$ cat config.mk
export PLATFORM = asap7
export DESIGN_NAME = panel_cmd_sequencer_flat
export DESIGN_NICKNAME = d
export VERILOG_FILES = /design/src/rtl/panel_pkg.sv /design/src/rtl/panel_cmd_sequencer_if.sv /design/src/rtl/panel_cmd_sequencer_edge_detect.sv /design/src/rtl/panel_cmd_sequencer.sv /design/src/flat_wrapper.sv
export SDC_FILE = /design/constraint.sdc
export NUM_CORES = 1
export LEC_CHECK = 0
export BUFFER_PORTS_ARGS = -buffer_cell BUFx4_ASAP7_75t_R
export CORE_UTILIZATION = 60
export CORNER = TC
export CTS_CLUSTER_SIZE = 20
export DETAILED_ROUTE_END_ITERATION = 12
export MAX_ROUTING_LAYER = M5
export PLACE_DENSITY_LB_ADDON = 0.12
export SLEW_MARGIN = 20
export SYNTH_ARGS = -nofsm -noshare
export SYNTH_HDL_FRONTEND = slang
export SYNTH_SLANG_ARGS = --single-unit
$ cat constraint.sdc
# times in ps, capacitances in fF
create_clock -name clk -period 400 [get_ports clk]
set_clock_uncertainty 15 [all_clocks]
set_input_delay 20 -clock clk [delete_from_list [all_inputs] [get_ports clk]]
set_output_delay 20 -clock clk [all_outputs]
set_load 2 [all_outputs]
$ cat src/rtl/panel_pkg.sv
// Shared definitions for the front-panel command sequencer: command bit
// indices, FSM state encoding, command class masks and arbitration order.
package panel_pkg;

  localparam int NUM_CMDS = 12;

  localparam int CMD_STEP     = 0;
  localparam int CMD_RESET    = 1;
  localparam int CMD_RUNHALT  = 2;
  localparam int CMD_STOREINC = 3;
  localparam int CMD_IRQ      = 4;
  localparam int CMD_DEC      = 5;
  localparam int CMD_LOAD     = 6;
  localparam int CMD_TOA      = 7;
  localparam int CMD_TOSP     = 8;
  localparam int CMD_TOX      = 9;
  localparam int CMD_TOY      = 10;
  localparam int CMD_TOPC     = 11;

  typedef enum logic [1:0] {
    ST_IDLE  = 2'd0,
    ST_ISSUE = 2'd1,
    ST_HOLD  = 2'd2
  } panel_state_e;

  function automatic logic [NUM_CMDS-1:0] cmd_bit(input int idx);
    logic [NUM_CMDS-1:0] v;
    v      = '0;
    v[idx] = 1'b1;
    return v;
  endfunction

  // Commands that take the entry buffer as their operand.
  localparam logic [NUM_CMDS-1:0] CONSUME_MASK =
    cmd_bit(CMD_LOAD) | cmd_bit(CMD_STOREINC) | cmd_bit(CMD_TOA) |
    cmd_bit(CMD_TOSP) | cmd_bit(CMD_TOX) | cmd_bit(CMD_TOY) | cmd_bit(CMD_TOPC);

  // Commands that touch memory and are only legal while the CPU is stopped.
  localparam logic [NUM_CMDS-1:0] MEM_MASK =
    cmd_bit(CMD_LOAD) | cmd_bit(CMD_DEC) | cmd_bit(CMD_STOREINC);

  // Arbitration order, highest priority first.
  localparam int PRIO_ORDER [NUM_CMDS] = '{
    CMD_RESET, CMD_RUNHALT, CMD_STEP, CMD_LOAD, CMD_DEC, CMD_STOREINC,
    CMD_TOA, CMD_TOSP, CMD_TOX, CMD_TOY, CMD_TOPC, CMD_IRQ
  };

endpackage

$ cat src/rtl/panel_cmd_sequencer_if.sv
// Panel-side bundle between debouncer/keypad scanner, the sequencer and the
// CPU control block inputs.
interface panel_cmd_sequencer_if;

  // No back-pressure anywhere: key_valid/key_clear/cmd_pulse/dropped are
  // single-cycle strobes acted on in the cycle they are high; btn and
  // stopped are levels; user_input is a level qualified by input_valid,
  // which is only ever high in a cmd_pulse (or dropped) cycle.
  logic [panel_pkg::NUM_CMDS-1:0] btn;
  logic                           key_valid;
  logic [3:0]                     key_code;
  logic                           key_clear;
  logic                           stopped;
  logic [panel_pkg::NUM_CMDS-1:0] cmd_pulse;
  logic [15:0]                    user_input;
  logic                           input_valid;
  logic [2:0]                     digit_count;
  logic                           busy;
  logic                           dropped;

  modport master (
    output btn, key_valid, key_code, key_clear, stopped,
    input  cmd_pulse, user_input, input_valid, digit_count, busy, dropped
  );

  modport slave (
    input  btn, key_valid, key_code, key_clear, stopped,
    output cmd_pulse, user_input, input_valid, digit_count, busy, dropped
  );

endinterface

$ cat src/rtl/panel_cmd_sequencer_edge_detect.sv
// Registered rising-edge detector for one debounced button level.
module edge_detect (
  input  logic clk,
  input  logic rst_n,
  input  logic level_i,
  output logic rise_o
);

  logic prev_q;
  logic rise_q;

  always_ff @(posedge clk or negedge rst_n) begin
    if (!rst_n) begin
      prev_q <= 1'b0;
      rise_q <= 1'b0;
    end else begin
      prev_q <= level_i;
      rise_q <= level_i & ~prev_q;
    end
  end

  assign rise_o = rise_q;

endmodule

$ cat src/rtl/panel_cmd_sequencer.sv
// Front-panel command scheduler: captures button edges, arbitrates them by
// fixed priority and issues one command pulse at a time with a hold-off gap.
module panel_cmd_sequencer
  import panel_pkg::*;
#(
  parameter int HOLDOFF = 16,
  parameter int HOLD_W  = 5
) (
  input  logic                  clk,
  input  logic                  rst_n,
  panel_cmd_sequencer_if.slave  pif,
  output panel_state_e          state_o
);

  localparam logic [HOLD_W-1:0] HOLD_LOAD = HOLD_W'(HOLDOFF - 1);
  localparam logic [HOLD_W-1:0] HOLD_ONE  = HOLD_W'(1);
  localparam bit                SKIP_HOLD = (HOLDOFF <= 1);

  panel_state_e          state_q, state_d;
  logic [NUM_CMDS-1:0]   pending_q, pending_d;
  logic [3:0]            sel_q, sel_d;
  logic [HOLD_W-1:0]     cnt_q, cnt_d;
  logic [15:0]           buf_q, buf_d;
  logic [2:0]            dig_q, dig_d;

  logic [NUM_CMDS-1:0]   rise;
  logic [NUM_CMDS-1:0]   clr_mask;
  logic [NUM_CMDS-1:0]   pulse;
  logic [NUM_CMDS-1:0]   sel_bit;
  logic [3:0]            prio_sel;
  logic                  ivalid;
  logic                  drop;
  logic                  consume;

  for (genvar g = 0; g < NUM_CMDS; g++) begin : g_edge
    edge_detect u_edge (
      .clk     (clk),
      .rst_n   (rst_n),
      .level_i (pif.btn[g]),
      .rise_o  (rise[g])
    );
  end

  // Walk from lowest to highest priority so the highest pending one wins.
  always_comb begin
    prio_sel = '0;
    for (int i = NUM_CMDS - 1; i >= 0; i--) begin
      if (pending_q[PRIO_ORDER[i]]) prio_sel = 4'(PRIO_ORDER[i]);
    end
  end

  always_comb begin
    state_d  = state_q;
    sel_d    = sel_q;
    cnt_d    = cnt_q;
    clr_mask = '0;
    pulse    = '0;
    ivalid   = 1'b0;
    drop     = 1'b0;
    consume  = 1'b0;
    sel_bit  = cmd_bit(int'(sel_q));
    unique case (state_q)
      ST_IDLE: begin
        if (|pending_q) begin
          sel_d   = prio_sel;
          state_d = ST_ISSUE;
        end
      end
      ST_ISSUE: begin
        clr_mask = sel_bit;
        ivalid   = (dig_q != 3'd0);
        if (MEM_MASK[sel_q] && !pif.stopped) begin
          drop    = 1'b1;
          state_d = ST_IDLE;
        end else begin
          pulse   = sel_bit;
          consume = CONSUME_MASK[sel_q] && ivalid;
          if (SKIP_HOLD) begin
            state_d = ST_IDLE;
          end else begin
            cnt_d   = HOLD_LOAD;
            state_d = ST_HOLD;
          end
        end
      end
      ST_HOLD: begin
        // Leave one cycle early: the IDLE cycle completes the idle gap.
        cnt_d = cnt_q - HOLD_ONE;
        if (cnt_q <= HOLD_ONE) state_d = ST_IDLE;
      end
      default: state_d = ST_IDLE;
    endcase
  end

  // A fresh edge on the command being cleared re-arms it.
  assign pending_d = (pending_q & ~clr_mask) | rise;

  always_comb begin
    buf_d = buf_q;
    dig_d = dig_q;
    if (pif.key_clear) begin
      buf_d = '0;
      dig_d = '0;
    end else if (consume) begin
      if (pif.key_valid) begin
        buf_d = {12'd0, pif.key_code};
        dig_d = 3'd1;
      end else begin
        buf_d = '0;
        dig_d = '0;
      end
    end else if (pif.key_valid) begin
      buf_d = {buf_q[11:0], pif.key_code};
      dig_d = (dig_q == 3'd4) ? 3'd4 : dig_q + 3'd1;
    end
  end

  always_ff @(posedge clk or negedge rst_n) begin
    if (!rst_n) begin
      state_q   <= ST_IDLE;
      pending_q <= '0;
      sel_q     <= '0;
      cnt_q     <= '0;
      buf_q     <= '0;
      dig_q     <= '0;
    end else begin
      state_q   <= state_d;
      pending_q <= pending_d;
      sel_q     <= sel_d;
      cnt_q     <= cnt_d;
      buf_q     <= buf_d;
      dig_q     <= dig_d;
    end
  end

  assign pif.cmd_pulse   = pulse;
  assign pif.dropped     = drop;
  assign pif.input_valid = ivalid;
  assign pif.user_input  = buf_q;
  assign pif.digit_count = dig_q;
  assign pif.busy        = (state_q != ST_IDLE);
  assign state_o         = state_q;

endmodule

$ cat src/flat_wrapper.sv
// flat-port wrapper written by rule: the top's interface ports become plain ports
module panel_cmd_sequencer_flat import panel_pkg::*;
#(
  parameter int HOLDOFF = 16,
  parameter int HOLD_W  = 5
)
  (clk, rst_n, state_o, pif_btn, pif_key_valid, pif_key_code, pif_key_clear, pif_stopped, pif_cmd_pulse, pif_user_input, pif_input_valid, pif_digit_count, pif_busy, pif_dropped);
  panel_cmd_sequencer_if pif_i ();
  input  logic clk;
  input  logic rst_n;
  output panel_state_e state_o;
  input wire logic [$bits(pif_i.btn)-1:0] pif_btn;
  input wire logic [$bits(pif_i.key_valid)-1:0] pif_key_valid;
  input wire logic [$bits(pif_i.key_code)-1:0] pif_key_code;
  input wire logic [$bits(pif_i.key_clear)-1:0] pif_key_clear;
  input wire logic [$bits(pif_i.stopped)-1:0] pif_stopped;
  output wire logic [$bits(pif_i.cmd_pulse)-1:0] pif_cmd_pulse;
  output wire logic [$bits(pif_i.user_input)-1:0] pif_user_input;
  output wire logic [$bits(pif_i.input_valid)-1:0] pif_input_valid;
  output wire logic [$bits(pif_i.digit_count)-1:0] pif_digit_count;
  output wire logic [$bits(pif_i.busy)-1:0] pif_busy;
  output wire logic [$bits(pif_i.dropped)-1:0] pif_dropped;
  assign pif_i.btn = pif_btn;
  assign pif_i.key_valid = pif_key_valid;
  assign pif_i.key_code = pif_key_code;
  assign pif_i.key_clear = pif_key_clear;
  assign pif_i.stopped = pif_stopped;
  assign pif_cmd_pulse = pif_i.cmd_pulse;
  assign pif_user_input = pif_i.user_input;
  assign pif_input_valid = pif_i.input_valid;
  assign pif_digit_count = pif_i.digit_count;
  assign pif_busy = pif_i.busy;
  assign pif_dropped = pif_i.dropped;
  panel_cmd_sequencer #(.HOLDOFF(HOLDOFF), .HOLD_W(HOLD_W)) u_core (.clk(clk), .rst_n(rst_n), .pif(pif_i), .state_o(state_o));
endmodule
==> qor.yml, run 1 <==
outcome:
  outcome: "complete, no violations"
setup_path:
  slowest_stage: "DFFASRHQNx1"
  worstPathRequired_ps: 365
  worstPathCellList: "INVx3 -> AND2x2 -> AND5x1 -> AND2x2 -> BUFx4"
  critPathCaptureType: "output pin"
  start_kind: "flop"
  crit_fanout: 9
  worstSetupStartpoint: "u_core.state_o[0]$_DFFE_PN0P_"
  cpMostUsedCell: "AND2x2"
  reg2reg_from: "u_core.sel_q[2]$_DFFE_PN0P_"
  r2r-end: "u_core.pif.user_input[0]$_DFFE_PN0P_"
  slowest_delay_ps: 100
  crit_arrival_ps: 321
  ff2ff_setup_slack_ps: 55
  critPathKind: "reg2out"
  reg2regPathDepth: 5
yosys:
  synth.distinct_cells: 33
  yosys.area.top_type_share_pct: 55.8
  yosys.area.top_type: "DFFASRHQNx1"
  postSynthCellCount: 283
  synth_seq_cells: 66
  netlist_area_sq_um: 44.8
  synth_flop_cell: "DFFASRHQNx1"
  async_reset_ff_share_pct: 100
  synth.avg_cell_area_sq_um: 0.158
  ys_seq_area_share_pct: 55.8
  synthTopCellsByArea: "DFFASRHQNx1, AND2x2, AND3x1"
  ys_warn_count: 1
floorplan:
  ios: 57
  initial_core_util_pct: 62.3
  die_w_um: 10.6
  rows: 31
  die_height_um: 10.6
  core-area_sq_um: 71.9
  die_area_sq_um: 113
power_and_ir_drop:
  p_leak_nw: 45.9
  power_per_cell_area_mw_per_mm2: 8780
  total_power_uw: 528
  peakVddDrop_v: 0.00268
clock_network:
  tritoncts: "done"
  cts_buffers: 9
  clk_pin_slew_ps: 35
  cts-root-buf: "BUFx2"
  htree_levels: 3
  cts.sinks: 66
  holdBufCountCts: 65
  clk_latency_ps: 64
  post-cts-setup-buffers: 0
  cts_max_path_buffers: 2
global_route:
  grt_start_max_net_pins: 67
  grt_util_all_layers_pct: 13.8
  grt_pass1_vias: 3202
  grt_pass1_wl_mm: 1.51
  gr-total-overflow: 0
final_layout:
  final_cell_mix: "BUFx2, DFFASRHQNx1, TIEHIx1"
  area.growth.synth_to_final_pct: 34.2
  final_nets: 489
  drive_gt1_share_pct: 41.4
  n_antenna_cell: 0
  fin_util_pct: 83.7
  finalInstanceArea_sq_um: 60.1
  final_common_cell: "BUFx2"
timing:
  hold_violations: 0
  fin_setup_tns_ps: 0
  slew_headroom_pct: 59.8
  period_share_pct: 88.9
  report.final.setup_viol: 0
  slew_viol_final: 0
  worst_pin_slew_ps: 129
  period_needed_ps: 356
  fmax_mhz: 2810
  rsz0062_at_grt: "false"
  hold_ws_ps: 9.43
placement:
  io_buffers: 56
  dpl.hpwl_um: 568
  place_area_sq_um: 53.8
  globalplace.congestion: 0.634
hold_path:
  hold_class: "in2async"
routing:
  dr.pass1.iters: 3
  m2_length_um: 303
  dr_total_vias: 3348
  wl_m4_um: 120
  drc_errors: 0
  wire_per_inst_um: 1.74
  postRouteAntennaNets: 0
  wl_m3_um: 484
  wl_um: 933
  routed_via_density: 6.26
  drt_iter0_drc: 83
flow_run:
  cap_violations: 0
==> through the flow <==
stage                     setup slack [ps]  instances
after floorplan                        146        348
after global placement                77.1        453
after detailed placement              73.8        453
after CTS                             45.7        534
after global routing                  29.9        535
final                                 44.5        535
==> layer usage <==
layer  GRT usage, %  part of all wire [%]  vias up
M1                -                     -     1250
M2             23.4                    32     1794
M3             21.8                    52      260
M4             4.18                    13       44
M5             2.48                   2.6        0
M6                -                     0        0
M7                -                     0        -
==> sequential cells by signal (all words and copies together) (netlist names) <==
name / cells
u_core.g_edge.u_edge.rise_o: 12
u_core.state_o: 2
u_core.g_edge.u_edge.prev_q: 12
u_core.pending_q: 12
u_core.cnt_q: 5
u_core.pif.digit_count: 3
u_core.pif.user_input: 16
u_core.sel_q: 4
==> cells in the mapped netlist (4+ instances only) <==
cell type and number:
NAND2x1 6, AO32x1 4, INVx1 43, AND5x1 8, DFFASRHQNx1 66, AND3x1 24
AND2x2 26, BUFx2 7, AND4x1 8, AO21x1 12, OR3x1 14, OA21x2 16
OAI21x1 16
==> where the power goes <==
group | internal (mW) | switching (mW) | total (mW) | leakage [nW]
Clock | 0.0498 | 0.0717 | 0.121 | 1.60
Combinational | 0.0871 | 0.0876 | 0.175 | 33.0
Sequential | 0.187 | 0.0449 | 0.232 | 11.3
==> final cells by class <==
class,instances,area (sq um)
clock buffer,13,1.18
tap,62,1.81
fill,283,11.7
clock inverter,3,0.262
sequential,66,25.0
inverter,47,2.16
timing repair buffer,122,10.6
multi-input combinational,156,16.2
tie,66,2.89
==> kinds of logic (layout without fill, tap and decap cells) <==
logic type | after synthesis | count (layout) | share of synthesized area (%)
other | 1 | 66 | 0.0976
AND/OR/NAND/NOR | 97 | 97 | 20.5
AO/OA/AOI/OAI | 55 | 55 | 14.2
XOR/XNOR | 4 | 4 | 1.46
buffers and inverters | 60 | 185 | 7.91
flip-flops | 66 | 66 | 55.8
==> worst max path at each step <==
stage / end / cells past startpoint
after global routing: pif_cmd_pulse[3] / 5
final: pif_cmd_pulse[3] / 5
after floorplan: u_core.pif.user_input[10]$_DFFE_PN0P_ / 7
after global placement: u_core.pif.digit_count[1]$_DFFE_PN0P_ / 4
after detailed placement: u_core.pif.digit_count[1]$_DFFE_PN0P_ / 4
after CTS: pif_cmd_pulse[3] / 5
==> critical path, delay by kind of cell, from the launching register on <==
| family | cells | cell delay [ps] |
|---|---|---|
| buffers and inverters | 2 | 50 |
| flip-flops | 1 | 100 |
| AND/OR/NAND/NOR | 3 | 105 |
Power figures use the tool's default switching activity.
==> inputs of run 2 (changes only) <==
clock period = 440 ps   (was 400 ps; I/O delays follow)
==> qor.yml, run 2 (synthesis gave the netlist of run 1 again) <==
outcome:
  outcome: "complete, no violations"
floorplan:
  die_w_um: 10.6
  initial_core_util_pct: 62.3
  die_height_um: 10.6
  ios: 57
  core-area_sq_um: 71.9
  die_area_sq_um: 113
  rows: 31
final_layout:
  finalInstanceArea_sq_um: 60.2
  n_antenna_cell: 0
  fillers: 279
  largest_reg_flops: 16
  stdcell_count: 535
  drive_gt1_share_pct: 41.4
  ff_latch_area_sq_um: 25.0
  multi_input_area_sq_um: 16.2
  final_common_cell: "BUFx2"
  final_nets: 489
  final_cell_mix: "BUFx2, DFFASRHQNx1, TIEHIx1"
  fin_util_pct: 83.7
  area.growth.synth_to_final_pct: 34.3
power_and_ir_drop:
  p_leak_nw: 45.9
  total_power_uw: 480
  power_per_cell_area_mw_per_mm2: 7980
  peakVddDrop_v: 0.00268
setup_path:
  critPathKind: "reg2out"
  crit_fanout: 9
  start_kind: "flop"
  slowest_stage: "DFFASRHQNx1"
  worstPathCellList: "INVx3 -> AND2x2 -> AND5x1 -> AND2x2 -> BUFx4"
  cpMostUsedCell: "AND2x2"
  worstPathRequired_ps: 403
  slowest_delay_ps: 100
  crit_arrival_ps: 319
  critPathCaptureType: "output pin"
clock_network:
  clk_latency_ps: 64
  cts_max_path_buffers: 2
  tritoncts: "done"
  cts_buffers: 9
  cts.sinks: 66
  clk_pin_slew_ps: 38
  htree_levels: 3
  cts-root-buf: "BUFx2"
routing:
  wl_um: 908
  drt_iter0_drc: 103
  postRouteAntennaNets: 0
  wire_per_inst_um: 1.70
  routed_via_density: 6.28
  drc_errors: 0
  dr.pass1.iters: 4
  dr_total_vias: 3362
flow_run:
  cap_violations: 0
timing:
  hold_violations: 0
  fin_setup_tns_ps: 0
  slew_headroom_pct: 58.6
  rsz0062_at_grt: "false"
  fmax_mhz: 2810
  report.final.setup_viol: 0
  worst_pin_slew_ps: 132
  finalWorstSetupSlack_ps: 83.6
  period_needed_ps: 356
  slew_viol_final: 0
  hold_ws_ps: 10.0
  period_share_pct: 81.0
placement:
  dpl.hpwl_um: 579
  place_ws_ps: 111
  io_buffers: 56
  place_area_sq_um: 53.8
  globalplace.congestion: 0.630
  dp.cells: 453
global_route:
  grt_pass1_wl_mm: 1.51
  grt_util_all_layers_pct: 13.7
  gr-total-overflow: 0
  grt_start_max_net_pins: 67
  grt_pass1_vias: 3212
hold_path:
  hold_class: "in2async"
==> run 2: cell types whose count changed in the layout (fill, tap and decap cells not counted), sizes merged <==
cell,change
INV,+2
BUF,-2
==> run 2: cell type report <==
class                   count  share of cell area (%)
inverters                  47                    3.59
clock buffers              11                    1.72
clock inverters             5                   0.727
tie cells                  66                    4.80
multi-input cells         156                    26.9
flip-flops and latches     66                    41.6
well taps                  62                    3.00
repair buffers            122                    17.7
==> run 2: worst paths after layout <==
| path | slack [ps] | start | cells past startpoint | to |
|---|---|---|---|---|
| worst max register to register | 90 | u_core.sel_q[2]$_DFFE_PN0P_ | 5 | u_core.pif.user_input[0]$_DFFE_PN0P_ |
| max in group asynchronous | 353 | rst_n | 5 | u_core.pending_q[3]$_DFF_PN0_ |
| worst min register to register | 27 | u_core.g_edge[11].u_edge.rise_o$_DFF_PN0_ | 1 | u_core.pending_q[11]$_DFF_PN0_ |
| worst max-delay path | 84 | u_core.state_o[0]$_DFFE_PN0P_ | 5 | pif_cmd_pulse[3] |
| worst min-delay path | 10 | rst_n | 5 | u_core.g_edge[8].u_edge.rise_o$_DFF_PN0_ |
| min in group clk | 13 | pif_key_clear | 5 | u_core.pif.digit_count[0]$_DFFE_PN0P_ |
==> run 2: metal layers <==
metal,vias to the layer above,wire length [um],track usage (%)
M1,1250,-,-
M2,1796,286,23.4
M3,272,465,21.9
M4,44,122,3.35
M5,0,33,2.70
M6,0,0,-
M7,-,0,-
==> run 2: worst max-delay path: cells and delay by family, from the launching register on <==
family | cells | cell delay (ps)
flip-flops | 1 | 100
buffers and inverters | 2 | 50
AND/OR/NAND/NOR | 3 | 105
==> run 2: power breakdown <==
part | total [mW] | switching [mW] | internal, mW
logic | 0.159 | 0.0797 | 0.0792
registers | 0.210 | 0.0407 | 0.170
clock network | 0.111 | 0.0676 | 0.0433
==> run 2: timing repair <==
action	in CTS	in global routing
hold buffers	65	1
setup buffers	0	0
endpoints found under the hold margin	100	3
==> inputs of run 3 (changes only) <==
CORE_UTILIZATION = 57   (was 60)
clock period = 335 ps   (was 440 ps; I/O delays follow)
==> qor.yml, run 3 (synthesis gave the netlist of run 1 again) <==
hold_path:
  hold_class: "in2reg"
  min_from: "pif_key_code[1]"
  hold_depth: 5
final_layout:
  n_antenna_cell: 0
  final_common_cell: "BUFx2"
  final_cell_mix: "BUFx2, DFFASRHQNx1, TIEHIx1"
  stdcell_count: 547
  final_nets: 499
  drive_gt1_share_pct: 42.7
  area.growth.synth_to_final_pct: 36.4
  largest_reg_flops: 16
routing:
  wl_m4_um: 90
  wl_um: 864
  drt_iter0_drc: 83
  drc_errors: 0
  wl_m3_um: 441
  postRouteAntennaNets: 0
  m2_length_um: 305
  routed_via_density: 6.08
  dr_total_vias: 3326
  dr.pass1.iters: 4
  wire_per_inst_um: 1.58
global_route:
  grt_start_max_net_pins: 67
  grt_util_all_layers_pct: 11.9
  grt_pass1_vias: 3068
  gr-total-overflow: 0
  grt_pass1_wl_mm: 1.42
timing:
  slew_headroom_pct: 65.4
  period_needed_ps: 316
  hold_violations: 0
  fin_setup_tns_ps: 0
  rsz0062_at_grt: "false"
  period_share_pct: 94.4
  worst_pin_slew_ps: 111
  slew_viol_final: 0
  finalWorstSetupSlack_ps: 18.7
  fmax_mhz: 3160
  report.final.setup_viol: 0
clock_network:
  cts_max_path_buffers: 2
  cts_buffers: 9
  cts.sinks: 66
  tritoncts: "done"
  clk_latency_ps: 63
  cts-root-buf: "BUFx2"
  htree_levels: 3
  clk_pin_slew_ps: 37
setup_path:
  reg2reg_from: "u_core.state_o[1]$_DFFE_PN0P_"
  path_depth: 5
  endpoint: "pif_cmd_pulse[5]"
  crit_fanout: 6
  critPathKind: "reg2out"
  r2r-end: "u_core.pif.user_input[3]$_DFFE_PN0P_"
  ff2ff_setup_slack_ps: 29
  worstPathRequired_ps: 303
  start_kind: "flop"
  cp_top_family: "simple AND/OR/NAND/NOR gates"
  crit_arrival_ps: 285
  critPathCaptureType: "output pin"
  worstPathCellList: "INVx2 -> AND4x1 -> AND3x1 -> AND2x2 -> BUFx4"
  slowest_delay_ps: 73
  path_buf_inv: 2
  slowest_stage: "DFFASRHQNx1"
  reg2regPathDepth: 7
  worstSetupStartpoint: "u_core.sel_q[0]$_DFFE_PN0P_"
power_and_ir_drop:
  p_seq_share_pct: 39.7
  peakVddDrop_v: 0.00338
  p_int_uw: 398
  swShare_pct: 38.8
  clock_power_share_pct: 22.2
  p_leak_nw: 47.3
  switching_power_uw: 252
  p_comb_share_pct: 38.0
  power_per_cell_area_mw_per_mm2: 10600
outcome:
  outcome: "complete, no violations"
placement:
  place_ws_ps: 44.9
  io_buffers: 56
  dpl.hpwl_um: 562
  dp.cells: 458
  globalplace.congestion: 0.589
floorplan:
  core-area_sq_um: 76.0
  die_height_um: 10.9
  die_w_um: 10.9
  ios: 57
  rows: 32
  die_area_sq_um: 118
  initial_core_util_pct: 58.9
flow_run:
  cap_violations: 0
## run 3: cell count changes in the layout (fill, tap and decap cells not counted)
cell / before / now
BUFx3: 0 / 9
BUFx10: 1 / 0
AND2x4: 0 / 1
INVx3: 4 / 3
BUFx2: 74 / 75
AND2x2: 26 / 25
BUFx8: 2 / 3
INVx4: 1 / 2
## run 3: layer usage
metal,GRT usage (%),up-vias,part of all wire [%]
M6,-,0,0
M1,-,1269,-
M4,2.31,44,10
M2,21.9,1779,35
M3,17.9,234,51
M5,2.92,0,3.1
M7,-,-,0
## run 3: how the worst min path moves through the flow
stage          slack [ps]                                       end
2_1_floorplan         -19               u_core.cnt_q[0]$_DFFE_PN0P_
3_3_place_gp           15  u_core.g_edge[9].u_edge.prev_q$_DFF_PN0_
3_5_place_dp           15  u_core.g_edge[9].u_edge.prev_q$_DFF_PN0_
4_1_cts                 6  u_core.g_edge[9].u_edge.prev_q$_DFF_PN0_
5_1_grt                 4  u_core.g_edge[9].u_edge.prev_q$_DFF_PN0_
6_report                9      u_core.pif.user_input[1]$_DFFE_PN0P_
## run 3: tightest hold or removal path: cells and delay by family
kind | cells | cell delay, ps
buf+inv | 4 | 74
compound gates | 1 | 18
## run 3: through the flow
stage | cell area [sq um] | util [%] | power [mW] | hold slack, ps
6_report | 61.1 | 80.4 | 0.650 | 8.65
5_1_grt | 61.1 | 80.4 | 0.670 | 4.00
4_1_cts | 61.0 | 80.2 | 0.643 | 6.12
3_5_place_dp | 54.1 | 71.1 | 0.479 | 14.9
3_3_place_gp | 54.1 | 71.1 | 0.476 | 14.8
2_1_floorplan | 47.6 | - | 0.441 | -19.4
## run 3: power by group through the flow
stage	Combinational, mW	Sequential (mW)	Clock, mW
2_1_floorplan	0.187	0.255	0
3_3_place_gp	0.199	0.277	0
3_5_place_dp	0.201	0.278	0
4_1_cts	0.237	0.261	0.145
5_1_grt	0.258	0.260	0.152
6_report	0.247	0.258	0.145
## run 3: what timing repair did
| action | in CTS | in global routing |
|---|---|---|
| pin swaps | 0 | 0 |
| cloned | 0 | 0 |
| endpoints found under the setup margin | 6 | 3 |
| setup buffers | 4 | 2 |
| hold endpoints to repair | 108 | 0 |
| hold buffers | 67 | 0 |
## run 3: final cells by class
class | count | area, sq um
inverter | 47 | 2.16
multi-input combinational | 156 | 16.3
sequential | 66 | 25.0
tap | 64 | 1.87
clock buffer | 11 | 1.01
clock inverter | 5 | 0.452
fill | 337 | 14.9
timing repair buffer | 132 | 11.5
tie | 66 | 2.89
